This run uses the ASAP7 PDK with modified .lib files. The gates' delay, capacitance and power values were changed, so the results differ from those of the original ASAP7. The other PDK files (.lef, .gds, wire RC) are unchanged.

[config.mk]
export PLATFORM = asap7
export DESIGN_NAME = l2_vc_miss_control
export DESIGN_NICKNAME = d
export VERILOG_FILES = /design/src/rtl/l2_pkg.sv /design/src/rtl/l2_perf_counter.sv /design/src/rtl/l2_vc_miss_control.sv
export SDC_FILE = /design/constraint.sdc
export NUM_CORES = 1
export LEC_CHECK = 0
export BC_NLDM_LIB_FILES = /design/modified/asap7sc7p5t_AO_RVT_FF_nldm_211120.lib /design/modified/asap7sc7p5t_INVBUF_RVT_FF_nldm_220122.lib /design/modified/asap7sc7p5t_OA_RVT_FF_nldm_211120.lib /design/modified/asap7sc7p5t_SIMPLE_RVT_FF_nldm_211120.lib /design/modified/asap7sc7p5t_SEQ_RVT_FF_nldm_220123.lib
export BUFFER_PORTS_ARGS = -buffer_cell BUFx4_ASAP7_75t_R
export CAP_MARGIN = 20
export CORE_ASPECT_RATIO = 0.5
export CORE_UTILIZATION = 58
export CORNER = BC
export DETAILED_ROUTE_END_ITERATION = 16
export HOLD_SLACK_MARGIN = 8.0
export PLACE_DENSITY = 0.93
export SLEW_MARGIN = 10
export SYNTH_ARGS = -nofsm -noshare
export SYNTH_HDL_FRONTEND = slang
export SYNTH_SLANG_ARGS = --single-unit
[constraint.sdc]
# times in ps, capacitances in fF
create_clock -name clk -period 200 [get_ports clk]
set_input_delay 10 -clock clk [delete_from_list [all_inputs] [get_ports clk]]
set_output_delay 10 -clock clk [all_outputs]
set_load 0.5 [all_outputs]
[src/rtl/l2_pkg.sv]
// Shared types and encodings for the L2 miss-control block.
// State enum, default counter width and datapath mux select values.
package l2_pkg;

    typedef enum logic [2:0] {
        IDLE       = 3'd0,
        TAG_CHECK  = 3'd1,
        HIT_ACCESS = 3'd2,
        EVICT      = 3'd3,
        FETCH      = 3'd4
    } l2_miss_state_t;

    localparam int L2_COUNT_WIDTH = 16;

    localparam logic ADDR_SEL_REQ    = 1'b0;
    localparam logic ADDR_SEL_VICTIM = 1'b1;

    localparam logic WDATA_SEL_UPSTREAM = 1'b0;
    localparam logic WDATA_SEL_VC       = 1'b1;

endpackage

[src/rtl/l2_perf_counter.sv]
// Wrapping event counter: +1 on the edge where inc is high, cleared asynchronously by rst_n.
// Count is visible one cycle after the inc cycle; no backpressure, wraps modulo 2^WIDTH.
module l2_perf_counter #(
    parameter int WIDTH = 16
) (
    input  logic             clk,
    input  logic             rst_n,
    input  logic             inc,
    output logic [WIDTH-1:0] count
);

    always_ff @(posedge clk or negedge rst_n) begin
        if (!rst_n) begin
            count <= '0;
        end else if (inc) begin
            count <= count + WIDTH'(1);
        end
    end

endmodule

[src/rtl/l2_vc_miss_control.sv]
// L2 control FSM: hit servicing, dirty-LRU writeback and line fetch over the victim-cache port.
// Hit completes 2 cycles after the request; misses stall on l2_vc_resp with no timeout.
module l2_vc_miss_control
    import l2_pkg::*;
#(
    parameter int COUNT_WIDTH = L2_COUNT_WIDTH
) (
    input  logic                   clk,
    input  logic                   rst_n,
    input  logic                   mem_read,
    input  logic                   mem_write,
    output logic                   mem_resp,
    input  logic                   hit,
    input  logic                   lru_valid,
    input  logic                   lru_dirty,
    output logic                   load_data,
    output logic                   load_tag,
    output logic                   set_dirty,
    output logic                   clear_dirty,
    output logic                   update_lru,
    output logic                   addr_sel,
    output logic                   wdata_sel,
    output logic                   l2_vc_read,
    output logic                   l2_vc_write,
    input  logic                   l2_vc_resp,
    output logic [COUNT_WIDTH-1:0] miss_count,
    output logic [COUNT_WIDTH-1:0] writeback_count
);

    l2_miss_state_t state;
    l2_miss_state_t state_next;
    logic           req;
    logic           miss_inc;
    logic           wb_inc;

    assign req = mem_read | mem_write;

    always_ff @(posedge clk or negedge rst_n) begin
        if (!rst_n) begin
            state <= IDLE;
        end else begin
            state <= state_next;
        end
    end

    always_comb begin
        state_next  = state;
        mem_resp    = 1'b0;
        load_data   = 1'b0;
        load_tag    = 1'b0;
        set_dirty   = 1'b0;
        clear_dirty = 1'b0;
        update_lru  = 1'b0;
        addr_sel    = ADDR_SEL_REQ;
        wdata_sel   = WDATA_SEL_UPSTREAM;
        l2_vc_read  = 1'b0;
        l2_vc_write = 1'b0;
        miss_inc    = 1'b0;
        wb_inc      = 1'b0;

        unique case (state)
            IDLE: begin
                if (req) begin
                    state_next = TAG_CHECK;
                end
            end

            // The post-fill re-check lands here too; it hits, so a miss is counted once.
            TAG_CHECK: begin
                if (!req) begin
                    state_next = IDLE;
                end else if (hit) begin
                    state_next = HIT_ACCESS;
                end else if (lru_valid && lru_dirty) begin
                    state_next = EVICT;
                    miss_inc   = 1'b1;
                end else begin
                    state_next = FETCH;
                    miss_inc   = 1'b1;
                end
            end

            // A simultaneous read+write is serviced as a write.
            HIT_ACCESS: begin
                mem_resp   = 1'b1;
                update_lru = 1'b1;
                if (mem_write) begin
                    load_data = 1'b1;
                    set_dirty = 1'b1;
                    wdata_sel = WDATA_SEL_UPSTREAM;
                end
                state_next = IDLE;
            end

            EVICT: begin
                l2_vc_write = 1'b1;
                addr_sel    = ADDR_SEL_VICTIM;
                if (l2_vc_resp) begin
                    state_next = FETCH;
                    wb_inc     = 1'b1;
                end
            end

            // Fill strobes coincide with the response since read data is only valid that cycle.
            FETCH: begin
                l2_vc_read = 1'b1;
                addr_sel   = ADDR_SEL_REQ;
                if (l2_vc_resp) begin
                    load_data   = 1'b1;
                    load_tag    = 1'b1;
                    clear_dirty = 1'b1;
                    wdata_sel   = WDATA_SEL_VC;
                    state_next  = TAG_CHECK;
                end
            end

            default: begin
                state_next = IDLE;
            end
        endcase
    end

    l2_perf_counter #(
        .WIDTH (COUNT_WIDTH)
    ) u_miss_counter (
        .clk   (clk),
        .rst_n (rst_n),
        .inc   (miss_inc),
        .count (miss_count)
    );

    l2_perf_counter #(
        .WIDTH (COUNT_WIDTH)
    ) u_writeback_counter (
        .clk   (clk),
        .rst_n (rst_n),
        .inc   (wb_inc),
        .count (writeback_count)
    );

    a_vc_exclusive: assert property (@(posedge clk) disable iff (!rst_n)
        !(l2_vc_read && l2_vc_write));

    a_vc_write_held: assert property (@(posedge clk) disable iff (!rst_n)
        (l2_vc_write && !l2_vc_resp) |=> l2_vc_write);

    a_vc_read_held: assert property (@(posedge clk) disable iff (!rst_n)
        (l2_vc_read && !l2_vc_resp) |=> l2_vc_read);

    a_resp_single: assert property (@(posedge clk) disable iff (!rst_n)
        mem_resp |=> !mem_resp);

endmodule

[asap7_excerpts/config.mk]
# Excerpt of asap7/config.mk
# A value set with ?= is a default, which the design's own settings replace.
export DONT_USE_CELLS          = *x1p*_ASAP7* *xp*_ASAP7*
export DONT_USE_CELLS          += SDF* ICG*
export IO_PLACER_H             ?= M4
export IO_PLACER_V             ?= M5
export PLACE_DENSITY ?= 0.60
export MIN_ROUTING_LAYER       ?= M2
export MIN_CLK_ROUTING_LAYER   ?= M4
export MAX_ROUTING_LAYER       ?= M7
[asap7_excerpts/tech.lef]
# Excerpt of asap7/lef/asap7_tech_1x_201209.lef
LAYER M1
  TYPE ROUTING ;
  DIRECTION VERTICAL ;
  PITCH 0.036 ;
  WIDTH 0.018 ;
END M1
LAYER M2
  TYPE ROUTING ;
  DIRECTION HORIZONTAL ;
  WIDTH 0.018 ;
  PITCH 0.045 0.036 ;
END M2
LAYER M3
  TYPE ROUTING ;
  DIRECTION VERTICAL ;
  PITCH 0.036 ;
  WIDTH 0.018 ;
END M3
LAYER M4
  TYPE ROUTING ;
  DIRECTION HORIZONTAL ;
  PITCH 0.048 ;
  WIDTH 0.024 ;
END M4
LAYER M5
  TYPE ROUTING ;
  DIRECTION VERTICAL ;
  PITCH 0.048 ;
  WIDTH 0.024 ;
END M5
LAYER M6
  TYPE ROUTING ;
  DIRECTION HORIZONTAL ;
  PITCH 0.064 ;
  WIDTH 0.032 ;
END M6
LAYER M7
  TYPE ROUTING ;
  DIRECTION VERTICAL ;
  PITCH 0.064 ;
  WIDTH 0.032 ;
  TYPE ROUTING ;
  DIRECTION VERTICAL ;
END M7
# Excerpt of asap7/lef/asap7sc7p5t_28_R_1x_220121a.lef
SITE asap7sc7p5t
  CLASS CORE ;
  SIZE 0.054 BY 0.270 ;
END asap7sc7p5t
[asap7_excerpts/setRC.tcl]
# Excerpt of asap7/setRC.tcl
# kohm/um and fF/um, for estimates until the routed wires are extracted.
set_layer_rc -layer M2 -resistance 4.62311E-02 -capacitance 1.84542E-01
set_layer_rc -layer M3 -resistance 3.63251E-02 -capacitance 1.53955E-01
set_layer_rc -layer M4 -resistance 2.03083E-02 -capacitance 1.89434E-01
set_layer_rc -layer M5 -resistance 1.93005E-02 -capacitance 1.71593E-01
set_layer_rc -layer M6 -resistance 1.18619E-02 -capacitance 1.76146E-01
set_layer_rc -layer M7 -resistance 1.25311E-02 -capacitance 1.47030E-01
set_wire_rc -signal -resistance 3.23151E-02 -capacitance 1.73323E-01
set_wire_rc -clock -resistance 5.13971E-02 -capacitance 1.44549E-01
[asap7_excerpts/modified/cells.lib]
/* modified .lib: these are not the original PDK's values */
/* Excerpt of the modified library that the flow read. It holds, for a selection of cell families,
   the type with the most instances after synthesis (run 1). It also covers part of the worst setup
   path after synthesis (run 1). Delay tables are given for some arcs of that path, cut to the rows
   and columns near its slews and loads. The other tables are samples, cut to their first index
   points. Units and nominal conditions, the same in each file, are given once. Everything else is
   left out. */
/* /design/modified/asap7sc7p5t_AO_RVT_FF_nldm_211120.lib (modified) */
library (asap7sc7p5t_AO_RVT_FF_nldm_211120) {
  delay_model : table_lookup;
  capacitive_load_unit (1,ff);
  leakage_power_unit : "1pW";
  time_unit : "1ps";
  voltage_unit : "1V";
  input_threshold_pct_fall : 50;
  input_threshold_pct_rise : 50;
  nom_voltage : 0.77;
  output_threshold_pct_fall : 50;
  output_threshold_pct_rise : 50;
  slew_lower_threshold_pct_fall : 10;
  slew_lower_threshold_pct_rise : 10;
  slew_upper_threshold_pct_fall : 90;
  slew_upper_threshold_pct_rise : 90;
  lu_table_template (delay_template_7x7_x1) {
    variable_1 : input_net_transition;
    variable_2 : total_output_net_capacitance;
  }
  cell (AO21x1_ASAP7_75t_R) {
    area : 0.08748;
    leakage_power () {
      value : 73.8136;
    }
    pin (Y) {
      direction : output;
      function : "(A1 * A2) + (B)";
      timing () {
        related_pin : "A1";
        timing_sense : positive_unate;
        timing_type : combinational;
        cell_rise (delay_template_7x7_x1) {
          index_1 ("5, 10, 20");
          index_2 ("0.72, 1.44");
          values ( \
            "9.10607, 10.7859", \
            "9.75446, 11.4371", \
            "10.828, 12.5414" \
          );
        }
      }
    }
    pin (A1) {
      direction : input;
      capacitance : 0.570407;
    }
    pin (A2) {
      direction : input;
      capacitance : 0.583439;
    }
    pin (B) {
      direction : input;
      capacitance : 0.583706;
    }
  }
}
/* /design/modified/asap7sc7p5t_INVBUF_RVT_FF_nldm_220122.lib (modified) */
library (asap7sc7p5t_INVBUF_RVT_FF_nldm_211120) {
  lu_table_template (delay_template_7x7_x1) {
    variable_1 : input_net_transition;
    variable_2 : total_output_net_capacitance;
  }
  power_lut_template (power_template_7x7_x1) {
    variable_1 : input_transition_time;
    variable_2 : total_output_net_capacitance;
  }
  cell (BUFx2_ASAP7_75t_R) {
    area : 0.0729;
    leakage_power () {
      value : 142.645;
    }
    pin (Y) {
      direction : output;
      function : "A";
    }
    pin (A) {
      direction : input;
      capacitance : 0.617435;
    }
  }
  cell (BUFx6f_ASAP7_75t_R) {
    area : 0.1458;
    pin (Y) {
      direction : output;
      function : "A";
      timing () {
        related_pin : "A";
        timing_sense : positive_unate;
        timing_type : combinational;
        cell_fall (delay_template_7x7_x1) {
          index_1 ("5, 10, 20");
          index_2 ("2.88, 5.76");
          values ( \
            "8.8632, 10.1027", \
            "10.1575, 11.3879", \
            "12.4949, 13.7444" \
          );
        }
      }
    }
    pin (A) {
      direction : input;
      capacitance : 1.42648;
    }
  }
  cell (INVx1_ASAP7_75t_R) {
    area : 0.04374;
    leakage_power () {
      value : 64.2539;
    }
    pin (Y) {
      direction : output;
      function : "!A";
      timing () {
        related_pin : "A";
        timing_sense : negative_unate;
        timing_type : combinational;
        cell_fall (delay_template_7x7_x1) {
          index_1 ("10, 20, 40");
          index_2 ("0.72, 1.44");
          values ( \
            "4.43282, 5.95253", \
            "5.58105, 7.62015", \
            "7.01327, 9.76253" \
          );
        }
      }
      internal_power () {
        related_pin : "A";
        rise_power (power_template_7x7_x1) {
          index_1 ("5, 10");
          index_2 ("0.72, 1.44, 2.88");
          values ( \
            "0.124891, 0.128626, 0.131691", \
            "0.120249, 0.122497, 0.124772" \
          );
        }
      }
    }
    pin (A) {
      direction : input;
      capacitance : 0.676879;
    }
  }
}
/* /design/modified/asap7sc7p5t_OA_RVT_FF_nldm_211120.lib (modified) */
library (asap7sc7p5t_OA_RVT_FF_nldm_211120) {
  lu_table_template (delay_template_7x7_x1) {
    variable_1 : input_net_transition;
    variable_2 : total_output_net_capacitance;
  }
  cell (OAI21x1_ASAP7_75t_R) {
    area : 0.11664;
    leakage_power () {
      value : 108.058;
    }
    pin (Y) {
      direction : output;
      function : "(!A1 * !A2) + (!B)";
      timing () {
        related_pin : "A1";
        timing_sense : negative_unate;
        timing_type : combinational;
        cell_rise (delay_template_7x7_x1) {
          index_1 ("5, 10, 20");
          index_2 ("0.72, 1.44");
          values ( \
            "4.72694, 5.91482", \
            "5.6603, 6.82955", \
            "7.21798, 8.66419" \
          );
        }
      }
    }
    pin (A1) {
      direction : input;
      capacitance : 1.11529;
    }
    pin (A2) {
      direction : input;
      capacitance : 0.971028;
    }
    pin (B) {
      direction : input;
      capacitance : 1.241;
    }
  }
}
/* /design/modified/asap7sc7p5t_SIMPLE_RVT_FF_nldm_211120.lib (modified) */
library (asap7sc7p5t_SIMPLE_RVT_FF_nldm_250407) {
  lu_table_template (delay_template_7x7) {
    variable_1 : input_net_transition;
    variable_2 : total_output_net_capacitance;
  }
  power_lut_template (power_template_7x7) {
    variable_1 : input_transition_time;
    variable_2 : total_output_net_capacitance;
  }
  cell (AND2x2_ASAP7_75t_R) {
    area : 0.08748;
    cell_leakage_power : 131.601;
    leakage_power () {
      value : 131.601;
    }
    pin (Y) {
      direction : output;
      function : "(A * B)";
      timing () {
        related_pin : "A";
        timing_sense : positive_unate;
        timing_type : combinational;
        cell_rise (delay_template_7x7) {
          index_1 ("5, 10, 20");
          index_2 ("1.44, 2.88");
          values ( \
            "11.7278, 13.736", \
            "12.5106, 14.5169", \
            "13.9077, 15.9246" \
          );
        }
      }
    }
    pin (A) {
      direction : input;
      capacitance : 0.492008;
    }
    pin (B) {
      direction : input;
      capacitance : 0.502;
    }
  }
  cell (NAND2x1_ASAP7_75t_R) {
    area : 0.08748;
    cell_leakage_power : 129.25;
    leakage_power () {
      value : 129.25;
    }
    pin (Y) {
      direction : output;
      function : "(!A) + (!B)";
      timing () {
        related_pin : "A";
        timing_sense : negative_unate;
        timing_type : combinational;
        cell_rise (delay_template_7x7) {
          index_1 ("5, 10, 20");
          index_2 ("0.72, 1.44");
          values ( \
            "7.83249, 9.85477", \
            "9.48792, 11.5223", \
            "12.4172, 14.8378" \
          );
        }
      }
    }
    pin (A) {
      direction : input;
      capacitance : 1.03582;
    }
    pin (B) {
      direction : input;
      capacitance : 1.03733;
    }
  }
  cell (NOR2x1_ASAP7_75t_R) {
    area : 0.08748;
    cell_leakage_power : 59.6348;
    leakage_power () {
      value : 59.6348;
    }
    pin (Y) {
      direction : output;
      function : "(!A * !B)";
      timing () {
        related_pin : "A";
        timing_sense : negative_unate;
        timing_type : combinational;
        cell_rise (delay_template_7x7) {
          index_1 ("5, 10");
          index_2 ("0.72, 1.44");
          values ( \
            "6.93307, 8.86336", \
            "8.1784, 10.1703" \
          );
        }
      }
    }
    pin (A) {
      direction : input;
      capacitance : 1.25286;
    }
    pin (B) {
      direction : input;
      capacitance : 1.26982;
    }
  }
  cell (OR3x2_ASAP7_75t_R) {
    area : 0.10206;
    pin (Y) {
      direction : output;
      function : "(A) + (B) + (C)";
      timing () {
        related_pin : "A";
        timing_sense : positive_unate;
        timing_type : combinational;
        cell_fall (delay_template_7x7) {
          index_1 ("5, 10");
          index_2 ("2.88, 5.76, 11.52");
          values ( \
            "15.1379, 17.9272, 22.6073", \
            "15.8519, 18.6422, 23.3222" \
          );
        }
      }
    }
    pin (A) {
      direction : input;
      capacitance : 0.693845;
    }
    pin (B) {
      direction : input;
      capacitance : 0.649922;
    }
    pin (C) {
      direction : input;
      capacitance : 0.682012;
    }
  }
  cell (OR4x1_ASAP7_75t_R) {
    area : 0.10206;
    cell_leakage_power : 80.5823;
    leakage_power () {
      value : 80.5823;
    }
    pin (Y) {
      direction : output;
      function : "(A) + (B) + (C) + (D)";
    }
    pin (A) {
      direction : input;
      capacitance : 0.696346;
    }
    pin (B) {
      direction : input;
      capacitance : 0.650464;
    }
    pin (C) {
      direction : input;
      capacitance : 0.649074;
    }
    pin (D) {
      direction : input;
      capacitance : 0.66827;
    }
  }
  cell (OR5x1_ASAP7_75t_R) {
    area : 0.11664;
    pin (Y) {
      direction : output;
      function : "(A) + (B) + (C) + (D) + (E)";
      timing () {
        related_pin : "D";
        timing_sense : positive_unate;
        timing_type : combinational;
        cell_fall (delay_template_7x7) {
          index_1 ("5, 10, 20");
          index_2 ("1.44, 2.88");
          values ( \
            "20.1722, 23.2148", \
            "20.724, 23.7588", \
            "21.6994, 24.7325" \
          );
        }
      }
    }
    pin (A) {
      direction : input;
      capacitance : 0.60138;
    }
    pin (B) {
      direction : input;
      capacitance : 0.553827;
    }
    pin (C) {
      direction : input;
      capacitance : 0.551702;
    }
    pin (D) {
      direction : input;
      capacitance : 0.552133;
    }
    pin (E) {
      direction : input;
      capacitance : 0.595348;
    }
  }
  cell (TIEHIx1_ASAP7_75t_R) {
    area : 0.04374;
    cell_leakage_power : 0.882143;
    leakage_power () {
      value : 0.882143;
    }
    pin (H) {
      direction : output;
      function : "1";
    }
  }
  cell (XNOR2x1_ASAP7_75t_R) {
    area : 0.17496;
    pin (Y) {
      direction : output;
      function : "(A * B) + (!A * !B)";
      timing () {
        related_pin : "B";
        timing_sense : non_unate;
        timing_type : combinational;
        cell_rise (delay_template_7x7) {
          index_1 ("5, 10");
          index_2 ("0.72, 1.44, 2.88");
          values ( \
            "5.99164, 7.54394, 10.553", \
            "6.95799, 8.5008, 11.5143" \
          );
        }
      }
    }
    pin (A) {
      direction : input;
      capacitance : 1.56353;
    }
    pin (B) {
      direction : input;
      capacitance : 1.58029;
    }
  }
  cell (XNOR2x2_ASAP7_75t_R) {
    area : 0.16038;
    cell_leakage_power : 220.742;
    leakage_power () {
      value : 220.742;
    }
    pin (Y) {
      direction : output;
      function : "(A * B) + (!A * !B)";
      internal_power () {
        related_pin : "B";
        rise_power (power_template_7x7) {
          index_1 ("5, 10, 20");
          index_2 ("1.44, 2.88");
          values ( \
            "0.98657, 1.00214", \
            "0.977145, 0.991783", \
            "0.971432, 0.986362" \
          );
        }
      }
    }
    pin (A) {
      direction : input;
      capacitance : 1.00648;
    }
    pin (B) {
      direction : input;
      capacitance : 0.943336;
    }
  }
}
/* /design/modified/asap7sc7p5t_SEQ_RVT_FF_nldm_220123.lib (modified) */
library (asap7sc7p5t_SEQ_RVT_FF_nldm_220123) {
  lu_table_template (delay_template_7x7) {
    variable_1 : input_net_transition;
    variable_2 : total_output_net_capacitance;
  }
  power_lut_template (passive_power_template_7x1) {
    variable_1 : input_transition_time;
  }
  cell (DFFASRHQNx1_ASAP7_75t_R) {
    area : 0.37908;
    leakage_power () {
      value : 306.98;
    }
    pin (QN) {
      direction : output;
      function : "IQN";
      timing () {
        related_pin : "CLK";
        timing_sense : non_unate;
        timing_type : rising_edge;
        cell_rise (delay_template_7x7) {
          index_1 ("5, 10");
          index_2 ("2.88, 5.76");
          values ( \
            "40.7488, 49.2654", \
            "42.0934, 50.6083" \
          );
        }
      }
    }
    pin (CLK) {
      direction : input;
      capacitance : 0.518247;
      internal_power () {
        when : "(!D * !RESETN * !SETN * !QN)";
        rise_power (passive_power_template_7x1) {
          index_1 ("5, 10");
          values ( \
            "0.204045, 0.201093" \
          );
        }
      }
    }
    pin (D) {
      direction : input;
      capacitance : 0.642132;
    }
    pin (RESETN) {
      direction : input;
      capacitance : 0.826996;
    }
    pin (SETN) {
      direction : input;
      capacitance : 1.19939;
    }
    ff (IQN,IQNN) {
      clear : "!SETN";
      clocked_on : "CLK";
      next_state : "!D";
      preset : "!RESETN";
    }
  }
}
# results with the modified .lib
# --- Yosys cells after proc, flatten, opt, wreduce, memory -nomap -nowiden ---
# Cells that the tools add are included.
totals:
  inputBits: 8
  output_inout_bits: 42
  register_bits: 35
  word_cells: 35
classes:
  eq_ne: 7
  n_bitwise: 1
  n_addsub: 2
  mux: 19
  n_reduce_logical: 3
ops:
  columns: ["cell", "count"]
  rows:
  - ["$add 16x1->16 const B", 2]
  - ["$mux 3", 6]
  - ["$pmux 3 s4", 1]
  - ["$mux 1", 11]
  - ["$eq 3x2->1 const B", 2]
  - ["$ne 2x2->1 const B", 3]
  - ["$eq 3x1->1 const B", 1]
  - ["$eq 3x3->1 const B", 1]
  - ["$logic_not 3->1", 1]
  - ["$reduce_and 3->1", 1]
  - ["$pmux 1 s2", 1]
  - ["$logic_and 1x1->1", 1]
  - ["$or 1x1->1", 1]

# --- Longest topological paths before layout ---
# Gate-level depths: netlist (run 1).
logic_depth:
  depth_word: 5
  depth_mapped: 6
  ltp_nobuf: 6

# --- By module ---
# Synthesis (run 1) repeated with hierarchy kept, for this count alone.
hier_totals:
  cells_unflattened: 179
  hier_area_um2: 27.294
modules_own_cells:
  columns: ["module", "area_per_inst_um2", "seq_area_each_um2", "cells_each", "n_inst"]
  rows:
  - ["l2_perf_counter", 11.241, 6.065, 70, 2]
  - ["l2_vc_miss_control", 4.811, 1.137, 39, 1]

# --- Worst setup path before layout (run 1) ---
# Ideal clock, no wire load.
synth_path:
  path_kind: "reg2reg"
  startpoint: "reg state[2]"
  endpoint: "reg u_miss_counter.count[15]"
  slack_ps: 57.4
  t_required_ps: 186.9
  period_less_slack_ps: 142.6
  n_path_buf: 1
  t_arrival_ps: 129.5
  setup_ps: 13.1
  stages_incl_launch_ff: 7
  cell_sequence: "DFFASRHQNx1 > INVx1 > OR5x1 > BUFx6f > OR3x2 > OR5x1 > XNOR2x1"
synth_between:
  elab_chain_len: 2
synth_lines:
  columns: ["item", "line", "text"]
  rows:
  - ["from (decl)", "l2_vc_miss_control.sv:30", "l2_miss_state_t state;"]
  - ["from (signal assigned)", "l2_vc_miss_control.sv:42", "state <= state_next;"]
  - ["$eq 3x1->1", "l2_vc_miss_control.sv:61", "unique case (state)"]
  - ["$mux 1", "l2_vc_miss_control.sv:61", null]
  - ["to (signal assigned)", "l2_perf_counter.sv:16", "count <= count + WIDTH'(1);"]
  - ["to (decl)", "l2_perf_counter.sv:9", "output logic [WIDTH-1:0] count"]
# Every way passes these cells.
# A chain may end at the register's enable or synchronous reset.

# --- Final worst setup path (run 1) ---
layout_path:
  startpoint: "reg state[0]"
  endpoint: "out load_data"
layout_between:
  elab_chain_len: 2
  elab_cells_between_ends: 3
  cone_classes: "2 x eq/ne; 1 x mux"
layout_lines:
  columns: ["item", "line", "text"]
  rows:
  - ["$eq 3x3->1 or $eq 3x2->1 (tied branches)", "l2_vc_miss_control.sv:61", null]
  - ["$pmux 1 s2 *", "l2_vc_miss_control.sv:61", null]
  - ["to (decl)", "l2_vc_miss_control.sv:16", "output logic load_data,"]
# Every way passes the cells marked *; elsewhere a longest branch is shown, timed or not.

# --- Cells and area after synthesis (run 1), for the excerpt's cell types ---
synth_cells_by_type:
  columns: ["lib_cell", "count", "total_area_um2"]
  rows:
  - ["INVx1", 37, 1.618]
  - ["DFFASRHQNx1", 35, 13.268]
  - ["XNOR2x2", 21, 3.368]
  - ["OR4x1", 13, 1.327]
  - ["AND2x2", 9, 0.787]
  - ["XNOR2x1", 6, 1.050]
  - ["AO21x1", 5, 0.437]
  - ["NOR2x1", 5, 0.437]
  - ["BUFx2", 5, 0.364]
  - ["OAI21x1", 4, 0.467]
  - ["OR5x1", 3, 0.350]
  - ["NAND2x1", 2, 0.175]
  - ["BUFx6f", 1, 0.146]
  - ["OR3x2", 1, 0.102]
  - ["TIEHIx1", 1, 0.044]
  - ["types not in the excerpt (7)", 22, 2.129]
  - ["all cells", 170, 26.069]

# --- Slew, load and delay along the worst setup path after synthesis (run 1) ---
# Ideal clock, no wire load.
synth_path_start:
  path_kind: "reg2reg"
  launch_clk_at_ps: 0.0
synth_arcs:
  columns: ["lib_cell", "arc", "edges", "input_transition_ps", "output_load_fF", "cell_delay_ps"]
  rows:
  - ["DFFASRHQNx1", "CLK to QN", "rise to rise", 0.0, 4.73, 44.9]
  - ["INVx1", "A to Y", "rise to fall", 33.4, 1.24, 8.3]
  - ["OR5x1", "C to Y", "fall to fall", 10.2, 1.42, 20.0]
  - ["BUFx6f", "A to Y", "fall to fall", 9.1, 5.58, 11.1]
  - ["OR3x2", "A to Y", "fall to fall", 6.2, 5.03, 17.4]
  - ["OR5x1", "D to Y", "fall to fall", 11.3, 1.58, 21.2]
  - ["XNOR2x1", "B to Y", "fall to rise", 9.5, 0.64, 6.7]
synth_capture:
  t_arrival_ps: 129.5
  t_required_ps: 186.9
  slack_ps: 57.4

# results with the modified .lib
==> flow_metrics.env, run 1 <==
export IMPL_status="complete, no violations"
export IMPL_pre_cts_ws_ps=51.3
export IMPL_cts_made_buffers=5
export IMPL_gr_usage_m3=0.159
export IMPL_combPwrFrac=0.457
export IMPL_r2r_cells=5
export IMPL_root_buffer="BUFx2"
export IMPL_use_m2=0.151
export IMPL_path_clk_slew_ps=19
export IMPL_ir_worst_vdd_mv=7.89
export IMPL_start_kind="flip-flop"
export IMPL_busiest_layer="M3"
export IMPL_ant_nets=0
export IMPL_clock_latency_ps=29
export IMPL_cp_num_buf_inv=1
export IMPL_final_core_util=0.787
export IMPL_layout_cells_non_filler=296
export IMPL_drcViolationCount=0
export IMPL_use_m4=0.0262
export IMPL_start_util=0.601
export IMPL_yosys_area_top_type="DFFASRHQNx1"
export IMPL_cts_tree="built"
export IMPL_p_sw_frac=0.418
export IMPL_final_setup_tns_ps=0
export IMPL_place_gp_congestion=0.506
export IMPL_finalHoldViolCount=0
export IMPL_crit_required_ps=190
export IMPL_die_h_um=6.74
export IMPL_num_antenna_cells=0
export IMPL_num_io_pins=50
export IMPL_clock_skew_final_ps=2.93
export IMPL_dp_hpwl_um=356
export IMPL_postPlaceCellArea_sq_um=33.0
export IMPL_area_growth_syn_to_layout_pct=30.9
export IMPL_crit_chain="NAND2x1, NOR2x1, AND2x2, OR2x2, BUFx4"
export IMPL_syn_inst=170
export IMPL_grt_usage=0.0772
export IMPL_tightest_slew_ps=102
export IMPL_ys_types=22
export IMPL_drt_wirelength_per_cell_um=1.52
export IMPL_synth_area_per_cell_sq_um=0.153
export IMPL_num_rows=17
export IMPL_cp_arrival_ps=148
export IMPL_rsz0062_at_grt="false"
export IMPL_period_share=0.791
export IMPL_fin_crit_ps=158
export IMPL_drt_iter0_drc=27
export IMPL_seqPwrFrac=0.381
export IMPL_netlist_area_sq_um=26.1
export IMPL_intPower_mw=0.438
export IMPL_critPathCaptureType="output pin"
export IMPL_p_total_mw=0.753
export IMPL_yosys_warnings=1
export IMPL_final_max_slew_viol_count=0
export IMPL_hold_path_class="in -> async"
export IMPL_p_per_area_nw_per_um2=22100
export IMPL_synth_seq_area_share=0.509
export IMPL_synth_top_area_share=0.509
export IMPL_grt_pass1_vias=1769
export IMPL_crit_family="simple AND/OR/NAND/NOR gates"
export IMPL_firstDrtPassIters=3
export IMPL_fmax_mhz=6320
export IMPL_power_switching_mw=0.315
export IMPL_worst_path_max_delay_cell="DFFASRHQNx1"
export IMPL_drt_total_wl_um=451
export IMPL_leakage_nw=26.3
export IMPL_place_inst=281
export IMPL_cts_setup_buffers=0
export IMPL_die_area_sq_um=77.4
export IMPL_finalNetCount=270
export IMPL_critPathKind="reg -> out"
export IMPL_fin_ws_ps=41.9
export IMPL_cts_resized=0
export IMPL_slowest_delay_ps=49
export IMPL_die_w_um=11.5
export IMPL_clkSinkCount=35
export IMPL_slew_limit_headroom=0.681
export IMPL_hold_slack_ps=7.98
export IMPL_vias=1786
export IMPL_postLayoutCellArea_sq_um=34.1
export IMPL_overflow=0
export IMPL_avgViaCountPerCell=6.03
export IMPL_drv_cap=0
export IMPL_clock_path_buffers=2
export IMPL_setup_violations=0
export IMPL_io_buffers=49
export IMPL_crit_path_max_fanout=6
export IMPL_core_sq_um=43.4
export IMPL_grt_pass1_wl_um=762
export IMPL_final_layout_size_suffix_gt1_frac=0.385
export IMPL_synthTopCellsByArea="DFFASRHQNx1 51%, XNOR2x2 13%, INVx1 6.2%, OR4x1 5.1%, XNOR2x1 4.0%"
export IMPL_clockPowerShare=0.162
export IMPL_htree_levels=2
export IMPL_grt_max_degree=36
export IMPL_ys_ff_latch=35
export IMPL_crit_cells=5
[tightest hold or removal path: cells and delay by family]
family	cells	cell delay (ps)
buffers and inverters	3	51
[state kept, by name (all words and copies together) (netlist names)]
name	flops
u_miss_counter.count	16
u_writeback_counter.count	16
state	3
[timing repair]
| item | CTS | global route |
|---|---|---|
| hold endpoints to repair | 39 | 0 |
| setup endpoints to repair | 0 | 0 |
| hold buffers | 8 | 0 |
[layout make-up]
type                       instances  area, sq um
fill                             203         9.24
timing repair buffer              57         5.58
tap                               34        0.991
tie                               35         1.53
clock inverter                     1       0.0729
multi-input combinational         91         10.6
clock buffer                       6        0.437
inverter                          37         1.62
sequential                        35         13.3
[power groups by stage]
stage                     clock, mW  sequential (mW)  combinational (mW)
after detailed placement          0            0.290               0.335
after CTS                     0.123            0.286               0.347
after global routing          0.130            0.293               0.363
after floorplan                   0            0.279               0.204
final                         0.122            0.287               0.344
after global placement            0            0.286               0.330
[synth_stat cells]
library cell  count
OA211x2           1
OAI22x1           1
OR3x2             1
OR2x2             4
OR3x1            11
TIEHIx1           1
NAND2x1           2
XNOR2x2          21
AO21x1            5
XNOR2x1           6
BUFx2             5
AND3x1            2
OR4x1            13
OR5x1             3
INVx1            37
NOR2x1            5
AND2x2            9
BUFx6f            1
NOR2x2            1
OAI21x1           4
AO32x1            2
DFFASRHQNx1      35
[cell usage in the layout (no fill, tap or decap)]
cell | Yosys | routed
BUFx4 | 0 | 49
INVx1 | 37 | 37
DFFASRHQNx1 | 35 | 35
TIEHIx1 | 1 | 35
XNOR2x2 | 21 | 21
BUFx2 | 5 | 14
OR4x1 | 13 | 13
OR3x1 | 11 | 11
AND2x2 | 9 | 9
XNOR2x1 | 6 | 6
NOR2x1 | 5 | 5
AO21x1 | 5 | 5
OR2x2 | 4 | 4
OAI21x1 | 4 | 4
OR5x1 | 3 | 3
NAND2x1 | 2 | 2
AND3x1 | 2 | 2
AO32x1 | 2 | 2
NOR2x2 | 1 | 1
OR3x2 | 1 | 1
OAI22x1 | 1 | 1
OA211x2 | 1 | 1
INVx3 | 0 | 1
[layer usage]
| layer | vias to the layer above | part of all wire | wire length (um) |
|---|---|---|---|
| M1 | 673 | - | - |
| M7 | - | 0 | 0 |
| M2 | 944 | 0.32 | 143 |
| M3 | 127 | 0.50 | 226 |
| M6 | 0 | 0 | 0 |
| M4 | 42 | 0.093 | 42 |
| M5 | 0 | 0.084 | 38 |
[final timing paths]
check                                                      endpoint  slack, ps                            startpoint
max reg2reg                    u_miss_counter.count[15]$_DFFE_PN0P_         46                  state[2]$_DFFE_PN0P_
min                             u_miss_counter.count[5]$_DFFE_PN0P_          8                                 rst_n
min in group clk                               state[2]$_DFFE_PN0P_         12                                   hit
max in group asynchronous  u_writeback_counter.count[0]$_DFFE_PN0P_        162                                 rst_n
max                                                       load_data         42                  state[0]$_DFFE_PN0P_
min reg2reg                    u_miss_counter.count[15]$_DFFE_PN0P_         34  u_miss_counter.count[15]$_DFFE_PN0P_
[cell families after synthesis]
logic type,synth area share
AO/OA/AOI/OAI,0.0537
XOR/XNOR,0.169
buffers and inverters,0.0817
flip-flops,0.509
other,0.00168
AND/OR/NAND/NOR,0.185
Note: power is estimated with default switching activity, not from simulation.
==> inputs of run 2 (changes only) <==
Settings changed: ABC_AREA from default to 1, CORE_UTILIZATION 58 to 55, PLACE_DENSITY 0.93 to 0.88.
Clock period 200 ps to 160 ps, I/O delays scaled along.
# results with the modified .lib
==> flow_metrics.env, run 2 <==
export IMPL_path_clk_slew_ps=17
export IMPL_tightest_slew_ps=95.7
export IMPL_final_max_slew_viol_count=0
export IMPL_overflow=0
export IMPL_ys_ff_latch=35
export IMPL_crit_chain="INVx1, AND3x1, NAND2x1, NAND2x1, BUFx4"
export IMPL_status="complete, no violations"
export IMPL_ir_worst_vdd_mv=14.9
export IMPL_ys_top_cells_by_count="39 x INVx1, 36 x OR2x2, 35 x DFFASRHQNx1"
export IMPL_layout_commonest_cell="BUFx4"
export IMPL_p_total_mw=1.24
export IMPL_fmax_mhz=6810
export IMPL_hold_slack_ps=8.43
export IMPL_die_w_um=12.5
export IMPL_cts_setup_buffers=0
export IMPL_netlist_area_sq_um=30.4
export IMPL_num_io_pins=50
export IMPL_finalHoldViolCount=0
export IMPL_clock_skew_final_ps=2.60
export IMPL_htree_levels=2
export IMPL_ys_types=24
export IMPL_grt_usage=0.0765
export IMPL_fin_crit_ps=147
export IMPL_io_buffers=49
export IMPL_synth_seq_area_share=0.437
export IMPL_final_setup_tns_ps=0
export IMPL_grt_pass1_vias=2080
export IMPL_yosys_warnings=1
export IMPL_critPathKind="reg -> out"
export IMPL_core_sq_um=53.7
export IMPL_clkSinkCount=35
export IMPL_synth_most_common_cell="INVx1"
export IMPL_synthArstFlopShare=1.00
export IMPL_worst_path_max_delay_cell="DFFASRHQNx1"
export IMPL_root_buffer="BUFx2"
export IMPL_cts_made_buffers=5
export IMPL_fillers=265
export IMPL_synthFlopType="DFFASRHQNx1"
export IMPL_slew_limit_headroom=0.701
export IMPL_drv_cap=0
export IMPL_crit_path_max_fanout=6
export IMPL_synth_top_area_share=0.437
export IMPL_clock_latency_ps=29
export IMPL_setup_violations=0
export IMPL_synth_area_per_cell_sq_um=0.137
export IMPL_drcViolationCount=0
export IMPL_postPlaceCellArea_sq_um=37.3
export IMPL_cts_tree="built"
export IMPL_rsz0062_at_grt="false"
export IMPL_postLayoutCellArea_sq_um=39.0
export IMPL_firstDrtPassIters=2
export IMPL_final_layout_size_suffix_gt1_frac=0.445
export IMPL_reg_top3="u_miss_counter.count x16, u_writeback_counter.count x16, state x3"
export IMPL_p_per_area_nw_per_um2=31900
export IMPL_die_area_sq_um=90.7
export IMPL_place_gp_congestion=0.540
export IMPL_period_share=0.917
export IMPL_leakage_nw=35.5
export IMPL_avgViaCountPerCell=6.06
export IMPL_drt_total_wl_um=532
export IMPL_crit_required_ps=152
export IMPL_num_rows=19
export IMPL_crit_top_cell="NAND2x1"
export IMPL_slowest_delay_ps=50
export IMPL_clock_path_buffers=2
export IMPL_synthTopCellsByArea="DFFASRHQNx1 44%, XOR2x2 12%, OR2x2 10%, OR4x1 8.1%, INVx1 5.6%"
export IMPL_layout_common_cells="49 x BUFx4, 39 x INVx1, 36 x OR2x2, 35 x DFFASRHQNx1, 35 x TIEHIx1"
export IMPL_grt_max_degree=36
export IMPL_num_antenna_cells=0
export IMPL_cp_arrival_ps=139
export IMPL_hold_path_class="in -> async"
export IMPL_vias=2153
export IMPL_start_util=0.565
export IMPL_grt_pass1_wl_um=888
export IMPL_drt_iter0_drc=53
export IMPL_dp_hpwl_um=416
export IMPL_start_kind="flip-flop"
export IMPL_syn_inst=221
export IMPL_drt_wirelength_per_cell_um=1.50
export IMPL_critPathCaptureType="output pin"
export IMPL_die_h_um=7.25
export IMPL_finalNetCount=324
export IMPL_yosys_area_top_type="DFFASRHQNx1"
export IMPL_ant_nets=0
export IMPL_area_growth_syn_to_layout_pct=28.3
-- run 2: worst max-delay path, delay by kind of cell, from the launching register on --
| kind | cells | cell delay [ps] |
|---|---|---|
| DFF | 1 | 50 |
| and+or+nand+nor | 3 | 38 |
| buffers and inverters | 2 | 21 |
-- run 2: area by class of cell --
type | count | area [sq um] | share of cell area
clock buffer | 8 | 0.787 | 0.0202
inverter | 43 | 1.95 | 0.0501
multi-input combinational | 135 | 14.4 | 0.371
sequential | 35 | 13.3 | 0.341
tap | 38 | 1.11 | 0.0284
tie | 35 | 1.53 | 0.0393
timing repair buffer | 61 | 5.88 | 0.151
-- run 2: metrics by stage --
step	worst slack (ps)	cells	utilization
6_report	13.3	355	0.725
5_1_grt	7.52	355	0.725
3_5_place_dp	24.3	335	0.694
2_1_floorplan	30.4	255	-
4_1_cts	13.2	355	0.725
3_3_place_gp	25.9	335	0.694
-- run 2: logic make-up (layout without fill, tap and decap cells) --
group | Yosys count | in the layout | share of synthesized area
simple gates | 93 | 93 | 0.286
buf+inv | 50 | 112 | 0.0860
flops | 35 | 35 | 0.437
xor+xnor | 23 | 23 | 0.122
compound gates | 19 | 19 | 0.0682
other cells | 1 | 35 | 0.00144
-- run 2: per-layer routing --
layer,share of wire,wire length [um],vias to the layer above,global-route usage
M2,0.36,189,1145,0.161
M5,0.060,32,0,0.0307
M3,0.50,266,116,0.159
M7,0,0,-,0
M6,0,0,0,0
M1,-,-,849,-
M4,0.083,44,43,0.0256
-- run 2: what timing repair did --
item                      4_1_cts  5_1_grt
hold buffers                   12        0
gates resized for setup         0        0
hold endpoints to repair       46        0
-- run 2: final timing paths --
check	startpoint	endpoint	slack, ps	depth (start not counted)
worst max-delay path	state[1]$_DFFE_PN0P_	load_data	13	5
worst min-delay path	rst_n	u_writeback_counter.count[2]$_DFFE_PN0P_	8	3
worst max register to register	state[1]$_DFFE_PN0P_	u_writeback_counter.count[13]$_DFFE_PN0P_	19	4
worst min register to register	u_miss_counter.count[3]$_DFFE_PN0P_	u_miss_counter.count[3]$_DFFE_PN0P_	36	1
max in group asynchronous	rst_n	u_miss_counter.count[0]$_DFFE_PN0P_	126	3
min in group clk	l2_vc_resp	state[2]$_DFFE_PN0P_	9	5
-- run 2: report_power, final --
group | switching [mW] | internal [mW]
Combinational | 0.312 | 0.332
Sequential | 0.129 | 0.277
Clock | 0.110 | 0.0838
==> inputs of run 3 (changes only) <==
Settings changed: CORE_MARGIN from default to 2.5.
# results with the modified .lib
==> flow_metrics.env, run 3 (synthesis gave the netlist of run 2 again) <==
export IMPL_crit_required_ps=152
export IMPL_cts_made_buffers=5
export IMPL_cts_setup_buffers=0
export IMPL_cp_arrival_ps=140
export IMPL_wl_m3_um=332
export IMPL_area_growth_syn_to_layout_pct=28.4
export IMPL_fmax_mhz=6760
export IMPL_setup_violations=0
export IMPL_fillers=255
export IMPL_wl_m4_um=51
export IMPL_reg_top3="u_miss_counter.count x16, u_writeback_counter.count x16, state x3"
export IMPL_layout_common_cells="49 x BUFx4, 39 x INVx1, 36 x OR2x2, 35 x DFFASRHQNx1, 35 x TIEHIx1"
export IMPL_drv_cap=0
export IMPL_crit_top_cell="NAND2x1"
export IMPL_start_util=0.599
export IMPL_drt_total_wl_um=629
export IMPL_htree_levels=2
export IMPL_clkSinkCount=35
export IMPL_status="complete, no violations"
export IMPL_leakage_nw=35.6
export IMPL_final_max_slew_viol_count=0
export IMPL_critPathKind="reg -> out"
export IMPL_vias=2161
export IMPL_hold_path_class="in -> async"
export IMPL_postPlaceCellArea_sq_um=37.2
export IMPL_r2r_cells=4
export IMPL_start_kind="flip-flop"
export IMPL_final_layout_size_suffix_gt1_frac=0.447
export IMPL_grt_usage=0.0483
export IMPL_grt_max_degree=36
export IMPL_grt_pass1_wl_um=991
export IMPL_ir_worst_vdd_mv=15.5
export IMPL_pre_cts_ws_ps=23.5
export IMPL_critPathCaptureType="output pin"
export IMPL_num_io_pins=50
export IMPL_worst_path_max_delay_cell="DFFASRHQNx1"
export IMPL_fin_crit_ps=148
export IMPL_fin_ws_ps=12.0
export IMPL_num_rows=18
export IMPL_crit_path_max_fanout=6
export IMPL_final_setup_tns_ps=0
export IMPL_crit_chain="INVx1, AND3x1, NAND2x1, NAND2x1, BUFx4"
export IMPL_die_h_um=10.3
export IMPL_clock_path_buffers=2
export IMPL_p_per_area_nw_per_um2=32400
export IMPL_drcViolationCount=0
export IMPL_rsz0062_at_grt="false"
export IMPL_dp_hpwl_um=506
export IMPL_finalHoldViolCount=0
export IMPL_slowest_delay_ps=51
export IMPL_cts_tree="built"
export IMPL_m2_length_um=203
export IMPL_core_sq_um=50.7
export IMPL_path_clk_slew_ps=19
export IMPL_finalNetCount=325
export IMPL_grt_pass1_vias=2014
export IMPL_drt_wirelength_per_cell_um=1.78
export IMPL_slew_limit_headroom=0.698
export IMPL_clock_skew_final_ps=2.39
export IMPL_period_share=0.925
export IMPL_firstDrtPassIters=2
export IMPL_rrSetupSlack_ps=20
export IMPL_final_core_util=0.769
export IMPL_rr_startpoint="state[1]$_DFFE_PN0P_"
export IMPL_root_buffer="BUFx2"
export IMPL_cts_resized=0
export IMPL_die_area_sq_um=159
export IMPL_layout_commonest_cell="BUFx4"
export IMPL_rr_endpoint="u_writeback_counter.count[13]$_DFFE_PN0P_"
export IMPL_ant_nets=0
export IMPL_avgViaCountPerCell=6.10
export IMPL_die_w_um=15.5
export IMPL_io_buffers=49
export IMPL_postLayoutCellArea_sq_um=39.0
export IMPL_num_antenna_cells=0
export IMPL_place_gp_congestion=0.513
export IMPL_tightest_slew_ps=96.5
export IMPL_overflow=0
export IMPL_clock_latency_ps=29
export IMPL_drt_iter0_drc=65
run 3: cell count changes in the layout (fill, tap and decap cells not counted), sizes merged:
| cell | delta |
|---|---|
| BUF | +1 |
run 3: through the flow:
stage | total power, mW | hold slack [ps] | instances
4_1_cts | 1.27 | 8.75 | 354
2_1_floorplan | 0.827 | -6.88 | 255
5_1_grt | 1.32 | 8.92 | 354
3_3_place_gp | 1.04 | 15.4 | 333
3_5_place_dp | 1.05 | 15.8 | 333
6_report | 1.26 | 7.87 | 354
run 3: timing repair:
action	in CTS	in global routing
hold buffers	13	0
setup endpoints to repair	0	0
endpoints found under the hold margin	46	0
run 3: final cells by class:
type                            count  area [sq um]  area share
Multi-Input combinational cell    135          14.4       0.370
Sequential cell                    35          13.3       0.340
Timing Repair Buffer               62          5.95       0.153
Inverter                           43          1.95      0.0501
Tie cell                           35          1.53      0.0393
Tap cell                           36          1.05      0.0269
Clock buffer                        8         0.787      0.0202
run 3: how the worst max path moves through the flow:
stage / start / end / slack [ps] / depth (start not counted)
3_3_place_gp: state[1]$_DFFE_PN0P_ / u_writeback_counter.count[13]$_DFFE_PN0P_ / 26 / 4
2_1_floorplan: state[1]$_DFFE_PN0P_ / u_writeback_counter.count[11]$_DFFE_PN0P_ / 30 / 4
5_1_grt: state[1]$_DFFE_PN0P_ / load_data / 6 / 5
6_report: state[1]$_DFFE_PN0P_ / load_data / 12 / 5
4_1_cts: state[1]$_DFFE_PN0P_ / load_data / 11 / 5
3_5_place_dp: state[1]$_DFFE_PN0P_ / u_writeback_counter.count[13]$_DFFE_PN0P_ / 23 / 4
run 3: report_power, final:
part / leakage (nW) / internal, mW / switching, mW / total, mW
logic: 27.9 / 0.337 / 0.323 / 0.660
registers: 6.74 / 0.277 / 0.129 / 0.406
clock network: 0.927 / 0.0839 / 0.112 / 0.195
total: 35.6 / 0.698 / 0.564 / 1.26
run 3: critical path, delay by kind of cell (launching register included):
family                 cells  cell delay [ps]
AND/OR/NAND/NOR            3               38
buffers and inverters      2               22
flip-flops                 1               51
run 3: routing by layer:
layer | GRT usage | share of wire
M4 | 0.0199 | 0.081
M2 | 0.0878 | 0.32
M3 | 0.107 | 0.53
M7 | 0 | 0
M5 | 0.0194 | 0.067
M6 | 0 | 0
